===== config.mk =====
export PLATFORM = asap7
export DESIGN_NAME = seq_or_and_tracker_flat
export DESIGN_NICKNAME = d
export VERILOG_FILES = /design/src/rtl/seq_or_and_tracker_if.sv /design/src/rtl/seq_or_and_tracker.sv /design/src/flat_wrapper.sv
export SDC_FILE = /design/constraint.sdc
export NUM_CORES = 1
export LEC_CHECK = 0
export ABC_AREA = 1
export BUFFER_PORTS_ARGS = -buffer_cell BUFx2_ASAP7_75t_R
export CAP_MARGIN = 10
export CORE_UTILIZATION = 25
export CORNER = TC
export DETAILED_ROUTE_END_ITERATION = 7
export PLACE_DENSITY = 0.39
export SLEW_MARGIN = 20
export SYNTH_ARGS = -nofsm -noshare
export SYNTH_HDL_FRONTEND = slang
export SYNTH_HIERARCHICAL = 1
export SYNTH_MINIMUM_KEEP_SIZE = 0
export SYNTH_SLANG_ARGS = --single-unit

===== constraint.sdc =====
# times in ps, capacitances in fF
create_clock -name clk -period 316 [get_ports clk]
set_clock_uncertainty 15 [all_clocks]
set_input_delay 31.6 -clock clk [delete_from_list [all_inputs] [get_ports clk]]
set_output_delay 31.6 -clock clk [all_outputs]
set_load 10 [all_outputs]

===== src/rtl/seq_or_and_tracker_if.sv =====
// ---------------------------------------------------------------------------
// seq_or_and_tracker_if
// Purpose : bundles the trigger/consequent inputs and the per-slot result
//           vectors of seq_or_and_tracker.
// Signals : a, b, c                 - trigger and the two sequence consequents
//           or_pass/or_fail         - per-slot OR property result pulses
//           and_pass/and_fail       - per-slot AND property result pulses
//           busy                    - per-slot occupied flags
//           drop                    - trigger arrived with every slot taken
// Modports: master drives a/b/c (stimulus side), slave is the tracker.
// ---------------------------------------------------------------------------
interface seq_or_and_tracker_if #(
    parameter int NTHREADS = 4
);
    logic                a;
    logic                b;
    logic                c;
    logic [NTHREADS-1:0] or_pass;
    logic [NTHREADS-1:0] or_fail;
    logic [NTHREADS-1:0] and_pass;
    logic [NTHREADS-1:0] and_fail;
    logic [NTHREADS-1:0] busy;
    logic                drop;

    modport master (
        output a, b, c,
        input  or_pass, or_fail, and_pass, and_fail, busy, drop
    );

    modport slave (
        input  a, b, c,
        output or_pass, or_fail, and_pass, and_fail, busy, drop
    );
endinterface


===== src/rtl/seq_or_and_tracker.sv =====
// ---------------------------------------------------------------------------
// seq_or_and_tracker
// Purpose : evaluates, for every $rose(a), the two properties
//             OR : (a ##[B_MIN:B_MAX] b) or  (a ##[C_MIN:C_MAX] c)
//             AND: (a ##[B_MIN:B_MAX] b) and (a ##[C_MIN:C_MAX] c)
//           Each rise of a occupies one of NTHREADS slots until both
//           properties have resolved; results are 1-cycle pulses per slot.
// Ports   : clk      - clock, all logic on posedge
//           rst      - synchronous active-high reset
//           bus      - seq_or_and_tracker_if.slave (a/b/c in, results out)
//           or_pass_cnt, or_fail_cnt, and_pass_cnt, and_fail_cnt, drop_cnt
//                    - 16-bit saturating event counters, present only when
//                      SEQ_TRACKER_STATS_EN is defined
// Config  : SEQ_TRACKER_STATS_EN adds the statistics counters; pass/fail
//           behaviour is identical either way.
// ---------------------------------------------------------------------------

// One attempt slot. cnt_q holds the age of the attempt in the current cycle
// (trigger cycle = 0), so it is loaded with 1 when the slot is allocated.
module seq_tracker_slot #(
    parameter int B_MIN = 1,
    parameter int B_MAX = 5,
    parameter int C_MIN = 1,
    parameter int C_MAX = 2,
    parameter int CW    = 3
) (
    input  logic clk,
    input  logic rst,
    input  logic alloc_i,
    input  logic b_i,
    input  logic c_i,
    output logic free_o,
    output logic busy_o,
    output logic or_pass_o,
    output logic or_fail_o,
    output logic and_pass_o,
    output logic and_fail_o
);
    localparam int MAX_BC = (B_MAX > C_MAX) ? B_MAX : C_MAX;

    typedef enum logic {S_IDLE, S_ACTIVE} state_t;

    state_t        state_q;
    logic [CW-1:0] cnt_q;
    logic          b_hit_q, c_hit_q;
    logic          or_done_q, and_done_q;
    logic          freed_q;
    logic          or_pass_q, or_fail_q, and_pass_q, and_fail_q;

    int   age;
    logic active;
    logic b_eff, c_eff;
    logic or_pass_d, or_fail_d, and_pass_d, and_fail_d;

    always_comb begin
        age    = int'(cnt_q);
        active = (state_q == S_ACTIVE);
        // Sticky hit or a hit sampled this cycle inside its window.
        b_eff  = b_hit_q | (b_i & (age >= B_MIN) & (age <= B_MAX));
        c_eff  = c_hit_q | (c_i & (age >= C_MIN) & (age <= C_MAX));

        or_pass_d  = active & ~or_done_q & (b_eff | c_eff);
        // OR gives up only in the first cycle beyond both windows.
        or_fail_d  = active & ~or_done_q & ~(b_eff | c_eff) & (age > MAX_BC);

        and_pass_d = active & ~and_done_q & b_eff & c_eff;
        // AND fails as soon as the last sample of either window misses.
        and_fail_d = active & ~and_done_q & ~(b_eff & c_eff) &
                     (((age >= B_MAX) & ~b_eff) | ((age >= C_MAX) & ~c_eff));
    end

    always_ff @(posedge clk) begin
        if (rst) begin
            state_q    <= S_IDLE;
            cnt_q      <= '0;
            b_hit_q    <= 1'b0;
            c_hit_q    <= 1'b0;
            or_done_q  <= 1'b0;
            and_done_q <= 1'b0;
            freed_q    <= 1'b0;
            or_pass_q  <= 1'b0;
            or_fail_q  <= 1'b0;
            and_pass_q <= 1'b0;
            and_fail_q <= 1'b0;
        end else begin
            or_pass_q  <= or_pass_d;
            or_fail_q  <= or_fail_d;
            and_pass_q <= and_pass_d;
            and_fail_q <= and_fail_d;
            freed_q    <= 1'b0;
            case (state_q)
                S_IDLE: begin
                    if (alloc_i) begin
                        state_q    <= S_ACTIVE;
                        cnt_q      <= CW'(1);
                        b_hit_q    <= 1'b0;
                        c_hit_q    <= 1'b0;
                        or_done_q  <= 1'b0;
                        and_done_q <= 1'b0;
                    end
                end
                S_ACTIVE: begin
                    if (or_done_q && and_done_q) begin
                        // freed_q keeps the slot out of allocation for one
                        // more cycle after busy drops.
                        state_q <= S_IDLE;
                        freed_q <= 1'b1;
                    end else begin
                        cnt_q      <= (cnt_q == '1) ? cnt_q : cnt_q + 1'b1;
                        b_hit_q    <= b_eff;
                        c_hit_q    <= c_eff;
                        or_done_q  <= or_done_q  | or_pass_d  | or_fail_d;
                        and_done_q <= and_done_q | and_pass_d | and_fail_d;
                    end
                end
                default: state_q <= S_IDLE;
            endcase
        end
    end

    assign free_o     = (state_q == S_IDLE) & ~freed_q;
    assign busy_o     = (state_q == S_ACTIVE);
    assign or_pass_o  = or_pass_q;
    assign or_fail_o  = or_fail_q;
    assign and_pass_o = and_pass_q;
    assign and_fail_o = and_fail_q;
endmodule

module seq_or_and_tracker #(
    parameter int NTHREADS = 4,
    parameter int B_MIN    = 1,
    parameter int B_MAX    = 5,
    parameter int C_MIN    = 1,
    parameter int C_MAX    = 2,
    parameter int CW       = 3
) (
    input  logic                 clk,
    input  logic                 rst,
    seq_or_and_tracker_if.slave  bus
`ifdef SEQ_TRACKER_STATS_EN
    ,
    output logic [15:0]          or_pass_cnt,
    output logic [15:0]          or_fail_cnt,
    output logic [15:0]          and_pass_cnt,
    output logic [15:0]          and_fail_cnt,
    output logic [15:0]          drop_cnt
`endif
);
    logic                a_q;
    logic                drop_q;
    logic                rise;
    logic                found;
    logic [NTHREADS-1:0] free, alloc;
    logic [NTHREADS-1:0] busy, or_pass, or_fail, and_pass, and_fail;

    assign rise = bus.a & ~a_q;

    // Lowest-index free slot takes the new attempt.
    always_comb begin
        alloc = '0;
        found = 1'b0;
        for (int i = 0; i < NTHREADS; i++) begin
            if (rise && free[i] && !found) begin
                alloc[i] = 1'b1;
                found    = 1'b1;
            end
        end
    end

    always_ff @(posedge clk) begin
        if (rst) begin
            a_q    <= 1'b0;
            drop_q <= 1'b0;
        end else begin
            a_q    <= bus.a;
            drop_q <= rise & ~(|free);
        end
    end

    for (genvar g = 0; g < NTHREADS; g++) begin : g_slot
        seq_tracker_slot #(
            .B_MIN(B_MIN), .B_MAX(B_MAX), .C_MIN(C_MIN), .C_MAX(C_MAX), .CW(CW)
        ) u_slot (
            .clk       (clk),
            .rst       (rst),
            .alloc_i   (alloc[g]),
            .b_i       (bus.b),
            .c_i       (bus.c),
            .free_o    (free[g]),
            .busy_o    (busy[g]),
            .or_pass_o (or_pass[g]),
            .or_fail_o (or_fail[g]),
            .and_pass_o(and_pass[g]),
            .and_fail_o(and_fail[g])
        );
    end

    assign bus.busy     = busy;
    assign bus.or_pass  = or_pass;
    assign bus.or_fail  = or_fail;
    assign bus.and_pass = and_pass;
    assign bus.and_fail = and_fail;
    assign bus.drop     = drop_q;

`ifdef SEQ_TRACKER_STATS_EN
    function automatic logic [3:0] popcnt(input logic [NTHREADS-1:0] v);
        logic [3:0] n;
        n = '0;
        for (int i = 0; i < NTHREADS; i++) n = n + {3'b000, v[i]};
        return n;
    endfunction

    function automatic logic [15:0] sat_add(input logic [15:0] acc, input logic [3:0] inc);
        logic [16:0] s;
        s = {1'b0, acc} + {13'b0, inc};
        return s[16] ? 16'hFFFF : s[15:0];
    endfunction

    logic [15:0] or_pass_cnt_q, or_fail_cnt_q, and_pass_cnt_q, and_fail_cnt_q, drop_cnt_q;

    // Counters accumulate the pulses as they appear on the outputs.
    always_ff @(posedge clk) begin
        if (rst) begin
            or_pass_cnt_q  <= '0;
            or_fail_cnt_q  <= '0;
            and_pass_cnt_q <= '0;
            and_fail_cnt_q <= '0;
            drop_cnt_q     <= '0;
        end else begin
            or_pass_cnt_q  <= sat_add(or_pass_cnt_q,  popcnt(or_pass));
            or_fail_cnt_q  <= sat_add(or_fail_cnt_q,  popcnt(or_fail));
            and_pass_cnt_q <= sat_add(and_pass_cnt_q, popcnt(and_pass));
            and_fail_cnt_q <= sat_add(and_fail_cnt_q, popcnt(and_fail));
            drop_cnt_q     <= sat_add(drop_cnt_q,     {3'b000, drop_q});
        end
    end

    assign or_pass_cnt  = or_pass_cnt_q;
    assign or_fail_cnt  = or_fail_cnt_q;
    assign and_pass_cnt = and_pass_cnt_q;
    assign and_fail_cnt = and_fail_cnt_q;
    assign drop_cnt     = drop_cnt_q;
`endif
endmodule

===== src/flat_wrapper.sv =====
// flat-port wrapper written by rule: the top's interface ports become plain ports
module seq_or_and_tracker_flat 
#(
    parameter int NTHREADS = 4,
    parameter int B_MIN    = 1,
    parameter int B_MAX    = 5,
    parameter int C_MIN    = 1,
    parameter int C_MAX    = 2,
    parameter int CW       = 3
)
  (clk, rst, bus_a, bus_b, bus_c, bus_or_pass, bus_or_fail, bus_and_pass, bus_and_fail, bus_busy, bus_drop);
  seq_or_and_tracker_if #(.NTHREADS(NTHREADS)) bus_i ();
  input  logic clk;
  input  logic rst;
  input wire logic [$bits(bus_i.a)-1:0] bus_a;
  input wire logic [$bits(bus_i.b)-1:0] bus_b;
  input wire logic [$bits(bus_i.c)-1:0] bus_c;
  output wire logic [$bits(bus_i.or_pass)-1:0] bus_or_pass;
  output wire logic [$bits(bus_i.or_fail)-1:0] bus_or_fail;
  output wire logic [$bits(bus_i.and_pass)-1:0] bus_and_pass;
  output wire logic [$bits(bus_i.and_fail)-1:0] bus_and_fail;
  output wire logic [$bits(bus_i.busy)-1:0] bus_busy;
  output wire logic [$bits(bus_i.drop)-1:0] bus_drop;
  assign bus_i.a = bus_a;
  assign bus_i.b = bus_b;
  assign bus_i.c = bus_c;
  assign bus_or_pass = bus_i.or_pass;
  assign bus_or_fail = bus_i.or_fail;
  assign bus_and_pass = bus_i.and_pass;
  assign bus_and_fail = bus_i.and_fail;
  assign bus_busy = bus_i.busy;
  assign bus_drop = bus_i.drop;
  seq_or_and_tracker #(.NTHREADS(NTHREADS), .B_MIN(B_MIN), .B_MAX(B_MAX), .C_MIN(C_MIN), .C_MAX(C_MAX), .CW(CW)) u_core (.clk(clk), .rst(rst), .bus(bus_i));
endmodule

==> flow_summary_export.csv, run 1 <==
group,metric,value,unit
outcome,outcome,"completed",
sta,finalHoldViolCount,0,
logic_synthesis,syn_area,39.7,sq um
power_and_ir_drop,leakagePower,39.0,nW
power_and_ir_drop,peakVddDrop,1.94,mV
floorplanning,die_width,14.6,um
sta,setup_violations,0,
sta,setup_tns,0,ps
logic_synthesis,seq_area_frac_synth,0.396,
drt,final_antenna_net_count,0,
grt,grt_start_max_net_pins,17,
layout,drive_gt1_frac,0.263,
layout,final_nets,365,
drt,wire_per_inst,1.44,um
sta,worst_pin_slew,80.4,ps
worst_setup_path,slowest_stage,"DFFHQNx1",
placement,portBuffers,25,
sta,maxSlewHeadroom,0.749,
logic_synthesis,ys.flop_type,"DFFHQNx1",
worst_setup_path,critPathBufInv,0,
floorplanning,die_h,14.6,um
grt,grtUsageTotal,0.0407,
logic_synthesis,synth-seq-cells,54,
logic_synthesis,synth_cell_types,25,
drt,drcViolationCount,0,
clock_tree,cts_resized,0,
worst_setup_path,crit_family,"compound AO/OA/AOI/OAI gates",
logic_synthesis,synth_nets,333,
placement,dp_worst_setup_slack,67.1,ps
logic_synthesis,yosysTopAreaCellShare,0.396,
worst_setup_path,rr_startpoint,"u_core/g_slot[0].u_slot/busy_o",
clock_tree,cts.sinks,54,
drt,vias,2451,
grt,grt_pass1_wl,1.10,mm
layout,fin_util,0.288,
clock_tree,cts_setup_buffers,0,
layout,diodes,0,
logic_synthesis,yosysWarningCount,37,
worst_setup_path,start_kind,"flip-flop",
floorplanning,initial_utilization,0.255,
placement,place_congestion,0.494,
layout,final_cell_mix,"INVx1 (62), DFFHQNx1 (54), NOR2x1 (33)",
worst_setup_path,critPathLaunch,"u_core/g_slot[0].u_slot/busy_o",
drt,drt-total-wl,652,um
clock_tree,cts.hold.buffers_added,3,
worst_setup_path,slowest_delay,58,ps
drt,drt_pass1_iterations,4,
clock_tree,clock_path_buffers,2,
sta,period_needed,253,ps
logic_synthesis,synth_area_leaders,"DFFHQNx1 (40%), AOI21x1 (8.8%), NOR2x1 (7.3%)",
worst_hold_path,hp-class,"input pin to flip-flop",
flow_run,drv_cap,0,
drt,drt-m2-wl,315,um
grt,grt_pass1_vias,2373,
floorplanning,ios,26,
logic_synthesis,synth.avg_cell_area,0.121,sq um
placement,dp_hpwl,509,um
worst_hold_path,min_from,"rst",
drt,routed_via_density,5.41,
worst_setup_path,critPathKind,"flip-flop to flip-flop",
layout,final_common_cell,"INVx1",
power_and_ir_drop,power.density,8590,nW/um^2
logic_synthesis,synth_top_area_cell,"DFFHQNx1",
sta,timing.hold.ws,8.34,ps
clock_tree,cts_root_buf,"BUFx4",
sta,max_freq,3.96,GHz
clock_tree,clk_pin_slew,29,ps
drt,m4WireLength,35,um
sta,finalMaxSlewViolations,0,
logic_synthesis,synthArstFlopShare,0,
clock_tree,cts_buffers,5,
clock_tree,cts_max_level,2,
floorplanning,core,156,sq um
placement,place_inst,442,
sta,rsz0062_at_grt,"no",
logic_synthesis,syn_inst,328,
worst_setup_path,crit_fanout,6,
drt,dr_wl_m3,283,um
grt,grt.overflow.total,0,
worst_setup_path,crit_path_end_kind,"flip-flop",
floorplanning,dieArea,213,sq um
worst_setup_path,crit_chain,"AND2x2 > NOR2x1 > NAND2x2 > NOR2x1 > AO21x1 > AO21x1 > AOI21x1",
sta,layout_setup_ws,63.3,ps
clock_tree,cts_tree,"done",
drt,first_iter_violations,35,
worst_setup_path,required,347,ps
clock_tree,clock_latency,60,ps
floorplanning,rows,46,
sta,finalCritPeriodShare,0.800,
layout,final_cells,453,
layout,area_growth,12.9,%
worst_setup_path,arrival,284,ps
-- cell families after synthesis --
family	Yosys count	synth area share
compound gates	73	0.205
flops	54	0.396
buf+inv	84	0.115
simple gates	113	0.267
xor+xnor	4	0.0172
-- routing by layer --
layer  vias to the layer above  track usage  part of all wire
M1                        1072            -                 -
M2                        1295       0.0985              0.48
M7                           -            0                 0
M4                          18       0.0151             0.054
M6                           0            0                 0
M5                           0       0.0146             0.028
M3                          66       0.0715              0.43
-- final timing paths --
| kind | end | slack (ps) | cells past startpoint |
|---|---|---|---|
| hold / removal | u_core/g_slot[3].u_slot/cnt_q[1] | 8 | 3 |
| hold reg to reg | u_core/g_slot[3].u_slot/b_hit_q | 43 | 1 |
| setup / recovery | u_core/g_slot[3].u_slot/cnt_q[1] | 63 | 7 |
| setup reg to reg | u_core/g_slot[3].u_slot/cnt_q[1] | 63 | 7 |
-- per-stage QoR --
| step | total power [mW] | cell area (sq um) |
|---|---|---|
| detailed placement | 0.279 | 43.7 |
| floorplan | 0.272 | 39.7 |
| CTS | 0.391 | 44.9 |
| finish | 0.385 | 44.9 |
| global placement | 0.279 | 43.7 |
| global route | 0.399 | 44.9 |
-- flip-flops by register name (all words and copies together), names as in the netlist --
register,flops
u_core/g_slot.u_slot/freed_q,4
u_core/g_slot.u_slot/cnt_q,12
u_core/g_slot.u_slot/or_pass_o,4
u_core/g_slot.u_slot/busy_o,4
u_core/g_slot.u_slot/and_done_q,4
u_core/g_slot.u_slot/or_done_q,4
u_core/bus.drop,1
u_core/a_q,1
u_core/g_slot.u_slot/c_hit_q,4
u_core/g_slot.u_slot/and_pass_o,4
u_core/g_slot.u_slot/and_fail_o,4
u_core/g_slot.u_slot/b_hit_q,4
u_core/g_slot.u_slot/or_fail_o,4
-- layout make-up --
type,count,area (sq um)
fillers,729,111
repair buffers,32,2.39
multi-input cells,190,19.4
well taps,92,2.68
flip-flops and latches,54,15.7
clock buffers,8,0.904
inverters,77,3.72
-- power breakdown --
part           leakage [nW]  total [mW]  internal, mW  switching (mW)
sequential             11.9       0.214         0.208         0.00652
combinational          26.0      0.0555        0.0199          0.0356
clock                  1.11       0.116        0.0510          0.0646
-- cells in the mapped netlist, types with 6 or more instances --
| master | number |
|---|---|
| INVx1 | 62 |
| DFFHQNx1 | 54 |
| NAND2x1 | 30 |
| AND2x2 | 15 |
| NAND3x1 | 6 |
| AND3x1 | 16 |
| INVx2 | 11 |
| AOI21x1 | 30 |
| NOR2x1 | 33 |
| OAI21x1 | 15 |
| OA21x2 | 18 |
| AO21x1 | 8 |
-- worst reg2reg max path, stage by stage, from the launching register on --
cell and delay, ps:
DFFHQNx1 58, AND2x2 27, NOR2x1 17, NAND2x2 20
NOR2x1 16, AO21x1 40, AO21x1 34, AOI21x1 12
(Power assumes the default switching activity.)
==> run 2, diff against run 1 <==
- clock period: 316 -> 246 ps (I/O delays scaled with it)
==> run 2 against run 1 <==
Clock power grew 28%. Sequential share of layout area shrank 2.7 points. Critical path type unchanged. Register-to-register slack lost 60 ps.
==> flow_summary_export.csv, run 2 (synthesized netlist as in run 1, its figures left out) <==
group,metric,value,unit
outcome,outcome,"completed",
layout,fin_util,0.314,
worst_setup_path,critPathLaunch,"u_core/g_slot[0].u_slot/busy_o",
worst_setup_path,start_kind,"flip-flop",
worst_setup_path,r2r_cells,8,
worst_hold_path,hp-class,"input pin to flip-flop",
sta,layout_setup_ws,3.64,ps
drt,drt-m2-wl,323,um
layout,final_cell_mix,"INVx1 (59), DFFHQNx1 (51), NOR2x1 (32)",
drt,routed_via_density,5.13,
power_and_ir_drop,p_sw,0.142,mW
layout,diodes,0,
sta,finalMaxSlewViolations,0,
power_and_ir_drop,p_int,0.372,mW
drt,first_iter_violations,26,
floorplanning,core,156,sq um
drt,drt-total-wl,685,um
floorplanning,die_h,14.6,um
flow_run,drv_cap,0,
worst_setup_path,rr_startpoint,"u_core/g_slot[0].u_slot/busy_o",
placement,place_congestion,0.507,
floorplanning,ios,26,
grt,grt_pass1_vias,2500,
drt,vias,2502,
power_and_ir_drop,power,0.514,mW
layout,final_common_cell,"INVx1",
grt,grtUsageTotal,0.0420,
sta,finalHoldViolCount,0,
clock_tree,cts.sinks,54,
layout,largest_register,"u_core/g_slot.u_slot/cnt_q",
clock_tree,cts_buffers,5,
grt,grt_pass1_wl,1.14,mm
placement,portBuffers,25,
drt,wire_per_inst,1.40,um
drt,m4WireLength,37,um
placement,place_inst,469,
worst_setup_path,critPathKind,"flip-flop to flip-flop",
worst_setup_path,required,280,ps
layout,largest_reg_flops,12,
grt,grt.overflow.total,0,
layout,drive_gt1_frac,0.348,
worst_setup_path,crit_fanout,5,
grt,grt_start_max_net_pins,16,
placement,dp_worst_setup_slack,0.315,ps
clock_tree,cts_tree,"done",
power_and_ir_drop,power.density,10500,nW/um^2
clock_tree,cts_root_buf,"BUFx4",
floorplanning,die_width,14.6,um
power_and_ir_drop,p_seq_frac,0.530,
sta,rsz0062_at_grt,"yes",
sta,max_freq,4.13,GHz
layout,multiInputGateArea,19.6,sq um
sta,finalCritPeriodShare,0.985,
layout,final_nets,400,
worst_hold_path,min_from,"bus_a",
clock_tree,clock_latency,60,ps
power_and_ir_drop,leakagePower,47.5,nW
clock_tree,clock_path_buffers,2,
clock_tree,cts_max_level,2,
power_and_ir_drop,pwr-share-comb,0.180,
power_and_ir_drop,peakVddDrop,3.05,mV
layout,seq_area,15.8,sq um
layout,final_cells,488,
sta,setup_violations,0,
clock_tree,clk_pin_slew,30,ps
floorplanning,rows,46,
layout,area_growth,22.8,%
drt,drcViolationCount,0,
worst_setup_path,crit_path_end_kind,"flip-flop",
power_and_ir_drop,swShare,0.276,
sta,period_needed,242,ps
power_and_ir_drop,clockPowerShare,0.289,
floorplanning,initial_utilization,0.255,
layout,fillers,765,
drt,dr_wl_m3,306,um
worst_hold_path,hold_depth,4,
drt,final_antenna_net_count,0,
floorplanning,dieArea,213,sq um
worst_setup_path,arrival,276,ps
sta,worst_pin_slew,68.6,ps
sta,maxSlewHeadroom,0.786,
placement,dp_hpwl,540,um
drt,drt_pass1_iterations,2,
[run 2: cell types whose count changed in the layout (fill, tap and decap cells not counted), moves of 2 or more]
| cell | previous run | this run |
|---|---|---|
| BUFx6f | 0 | 10 |
| DFFHQNx1 | 54 | 51 |
| AND2x4 | 1 | 3 |
| AND2x2 | 15 | 13 |
| BUFx3 | 4 | 30 |
| INVx2 | 11 | 14 |
| DFFHQNx2 | 0 | 3 |
| INVx1 | 62 | 59 |
[run 2: routing by layer]
layer | part of all wire | GRT usage | up-vias
M1 | - | - | 1144
M2 | 0.47 | 0.0988 | 1297
M3 | 0.45 | 0.0775 | 45
M4 | 0.054 | 0.0157 | 16
M5 | 0.026 | 0.0133 | 0
M6 | 0 | 0 | 0
M7 | 0 | 0 | -
[run 2: path summary, 6_finish.rpt]
kind	to	slack, ps
worst max-delay path	u_core/g_slot[2].u_slot/cnt_q[1]	4
worst min-delay path	u_core/a_q	10
worst max register to register	u_core/g_slot[2].u_slot/cnt_q[1]	4
worst min register to register	u_core/g_slot[3].u_slot/c_hit_q	43
[run 2: power groups by stage]
stage                     logic (mW)  clock network, mW  registers, mW
after floorplan               0.0655                  0          0.285
after global placement        0.0870                  0          0.284
after detailed placement      0.0867                  0          0.284
after CTS                     0.0912              0.154          0.273
after global routing          0.0978              0.161          0.273
final                         0.0926              0.149          0.273
[run 2: area by class of cell]
class                   count  area share
clock buffers               8      0.0185
inverters                  77      0.0771
multi-input cells         190       0.402
flip-flops and latches     54       0.324
well taps                  92      0.0550
repair buffers             67       0.124
[run 2: worst max-delay path, stage by stage, from the launching register on]
cell and delay (ps):
DFFHQNx2 65, AND2x4 26, NOR2x2 13, NAND2x2 16, NOR2x1 17, AOI21x1 27, AO21x1 28, AOI21x1 12
NOR2x1 12
[run 2: what timing repair did]
action                                 in CTS  in global routing
hold buffers                                5                  0
setup buffers                               2                  7
setup endpoints to repair                   4                 16
resized for setup                          16                  2
pin swaps                                   1                  7
endpoints found under the hold margin       4                  0
[run 2: per-stage QoR]
stage | TNS (ps) | hold slack (ps) | area (sq um)
after floorplan | -49.4 | 2.46 | 40.0
after global placement | 0 | 41.8 | 46.5
after detailed placement | 0 | 42.5 | 46.5
after CTS | -1.04 | 6.28 | 48.4
after global routing | -42.1 | 6.35 | 48.8
final | 0 | 9.92 | 48.8
==> run 3, diff against run 2 <==
--- a/config.mk
+++ b/config.mk
@@ -10,6 +10,6 @@
 export CAP_MARGIN = 10
-export CORE_UTILIZATION = 25
+export CORE_UTILIZATION = 59
 export CORNER = TC
 export DETAILED_ROUTE_END_ITERATION = 7
-export PLACE_DENSITY = 0.39
+export PLACE_DENSITY = 0.78
 export SLEW_MARGIN = 20
==> constraint.sdc (replaced) <==
# times in ps, capacitances in fF
create_clock -name clk -period 246 [get_ports clk]
set_clock_uncertainty 15 [all_clocks]
set_input_delay 36.9 -clock clk [delete_from_list [all_inputs] [get_ports clk]]
set_output_delay 36.9 -clock clk [all_outputs]
set_load 10 [all_outputs]
==> run 3 against run 2 <==
The run now ends with negative setup slack unresolved. Setup slack worse by 22 ps. Wire length down 8.9%. Global-route usage up 3.5 points. First-iteration DRC count down 38%. Register-to-register slack got worse by 22 ps. Die area fell by 51%. Critical path depth unchanged. Total power down 3.6%. Sequential share of layout area is 0.57 points higher. Fmax is 8.2% lower. Non-clock buffer count is the same. Clock power decreased by 13%.
==> flow_summary_export.csv, run 3 (synthesized netlist as in run 1, its figures left out) <==
group,metric,value,unit
power_and_ir_drop,pwr-share-comb,0.188,
grt,grtUsageTotal,0.0774,
grt,grt_pass1_vias,2512,
worst_setup_path,crit_path_end_kind,"flip-flop",
clock_tree,cts_root_buf,"BUFx2",
layout,final_cell_mix,"INVx1 (56), DFFHQNx1 (50), BUFx3 (35)",
floorplanning,core,66.0,sq um
worst_setup_path,r2r_cells,8,
sta,max_freq,3.79,GHz
layout,final_nets,400,
outcome,violations,"negative setup slack",
power_and_ir_drop,peakVddDrop,3.37,mV
drt,first_iter_violations,16,
floorplanning,rows,30,
worst_setup_path,critPathKind,"flip-flop to flip-flop",
worst_setup_path,required,279,ps
worst_hold_path,hold_depth,3,
layout,drive_gt1_frac,0.359,
flow_run,drv_cap,0,
clock_tree,clock_path_buffers,2,
power_and_ir_drop,clockPowerShare,0.261,
worst_hold_path,hp-class,"input pin to flip-flop",
placement,dp_worst_setup_slack,-2.25,ps
sta,timing.hold.ws,1.83,ps
clock_tree,clk_pin_slew,48,ps
placement,portBuffers,25,
layout,diodes,0,
layout,final_common_cell,"INVx1",
sta,rsz0062_at_grt,"yes",
sta,worst_pin_slew,64.0,ps
drt,wire_per_inst,1.37,um
sta,setup_violations,16,
power_and_ir_drop,p_int,0.356,mW
power_and_ir_drop,leakagePower,48.1,nW
drt,drt_pass1_iterations,3,
layout,final_cells,456,
worst_setup_path,start_kind,"flip-flop",
outcome,outcome,"finished with violations",
sta,finalMaxSlewViolations,0,
layout,largest_reg_flops,12,
power_and_ir_drop,p_seq_frac,0.551,
floorplanning,dieArea,104,sq um
drt,drt-total-wl,624,um
clock_tree,cts.sinks,54,
layout,largest_register,"u_core/g_slot.u_slot/cnt_q",
sta,period_needed,264,ps
clock_tree,cts_max_level,2,
floorplanning,initial_utilization,0.602,
sta,layout_setup_ws,-18.0,ps
power_and_ir_drop,power,0.495,mW
drt,final_antenna_net_count,0,
worst_setup_path,r2r_slack,-18,ps
power_and_ir_drop,p_sw,0.140,mW
worst_setup_path,crit_chain,"BUFx3 > AND2x4 > INVx2 > AND4x1 > AOI21x1 > INVx2 > OA21x2 > OA21x2",
placement,place_congestion,0.552,
sta,setup_tns,-117,ps
sta,maxSlewHeadroom,0.800,
floorplanning,die_h,10.2,um
power_and_ir_drop,swShare,0.282,
grt,grt_pass1_wl,1.04,mm
power_and_ir_drop,power.density,10300,nW/um^2
placement,dp_hpwl,478,um
clock_tree,cts_buffers,5,
floorplanning,die_width,10.2,um
worst_setup_path,crit_fanout,4,
placement,place_inst,430,
grt,grt.overflow.total,0,
clock_tree,cts_tree,"done",
layout,area_growth,20.8,%
worst_setup_path,slowest_stage,"DFFHQNx2",
floorplanning,ios,26,
drt,routed_via_density,5.94,
clock_tree,clock_latency,58,ps
drt,vias,2710,
worst_setup_path,slowest_delay,70,ps
sta,finalCritPeriodShare,1.07,
drt,drcViolationCount,0,
sta,finalHoldViolCount,0,
grt,grt_start_max_net_pins,16,
worst_setup_path,arrival,297,ps
==> run 3: area by class of cell <==
cell class	count	area [sq um]
timing repair buffer	67	6.18
multi-input combinational	190	19.6
fill	353	18.1
sequential	54	15.8
tap	60	1.75
inverter	77	3.89
clock buffer	8	0.758
==> run 3: metal layers <==
metal	up-vias	routed length (um)	track usage
M7	-	0	0
M6	0	0	0
M5	0	16	0.0196
M4	15	46	0.0236
M3	107	318	0.162
M2	1445	243	0.169
M1	1143	-	-
==> run 3: repair_timing <==
item                                   4_1_cts  5_1_grt
endpoints found under the hold margin        3        0
resized for setup                           19       13
setup endpoints to repair                    7       32
pin swaps                                    8       12
setup buffers                                3       13
hold buffers                                 3        0
==> run 3: power by group through the flow <==
stage	logic [mW]	clock network, mW	registers, mW
floorplan	0.0655	0	0.285
global placement	0.0805	0	0.285
detailed placement	0.0811	0	0.285
CTS	0.0849	0.130	0.273
global route	0.0968	0.136	0.273
finish	0.0933	0.129	0.273
==> run 3: through the flow <==
stage	utilization	cell area, sq um
3_5_place_dp	0.679	44.8
2_1_floorplan	-	40.0
6_report	0.727	48.0
3_3_place_gp	0.679	44.8
4_1_cts	0.704	46.5
5_1_grt	0.727	48.0
==> run 3: worst paths after layout <==
kind / from / end
setup / recovery: u_core/g_slot[0].u_slot/busy_o / u_core/g_slot[1].u_slot/cnt_q[0]
hold / removal: rst / u_core/g_slot[2].u_slot/cnt_q[1]
setup reg to reg: u_core/g_slot[0].u_slot/busy_o / u_core/g_slot[1].u_slot/cnt_q[0]
hold reg to reg: u_core/g_slot[3].u_slot/c_hit_q / u_core/g_slot[3].u_slot/c_hit_q
==> run 3: worst max-delay path: cells and delay by family (launching register included) <==
family	cells	cell delay [ps]
compound gates	3	65
buf+inv	3	49
flops	1	70
simple gates	2	54
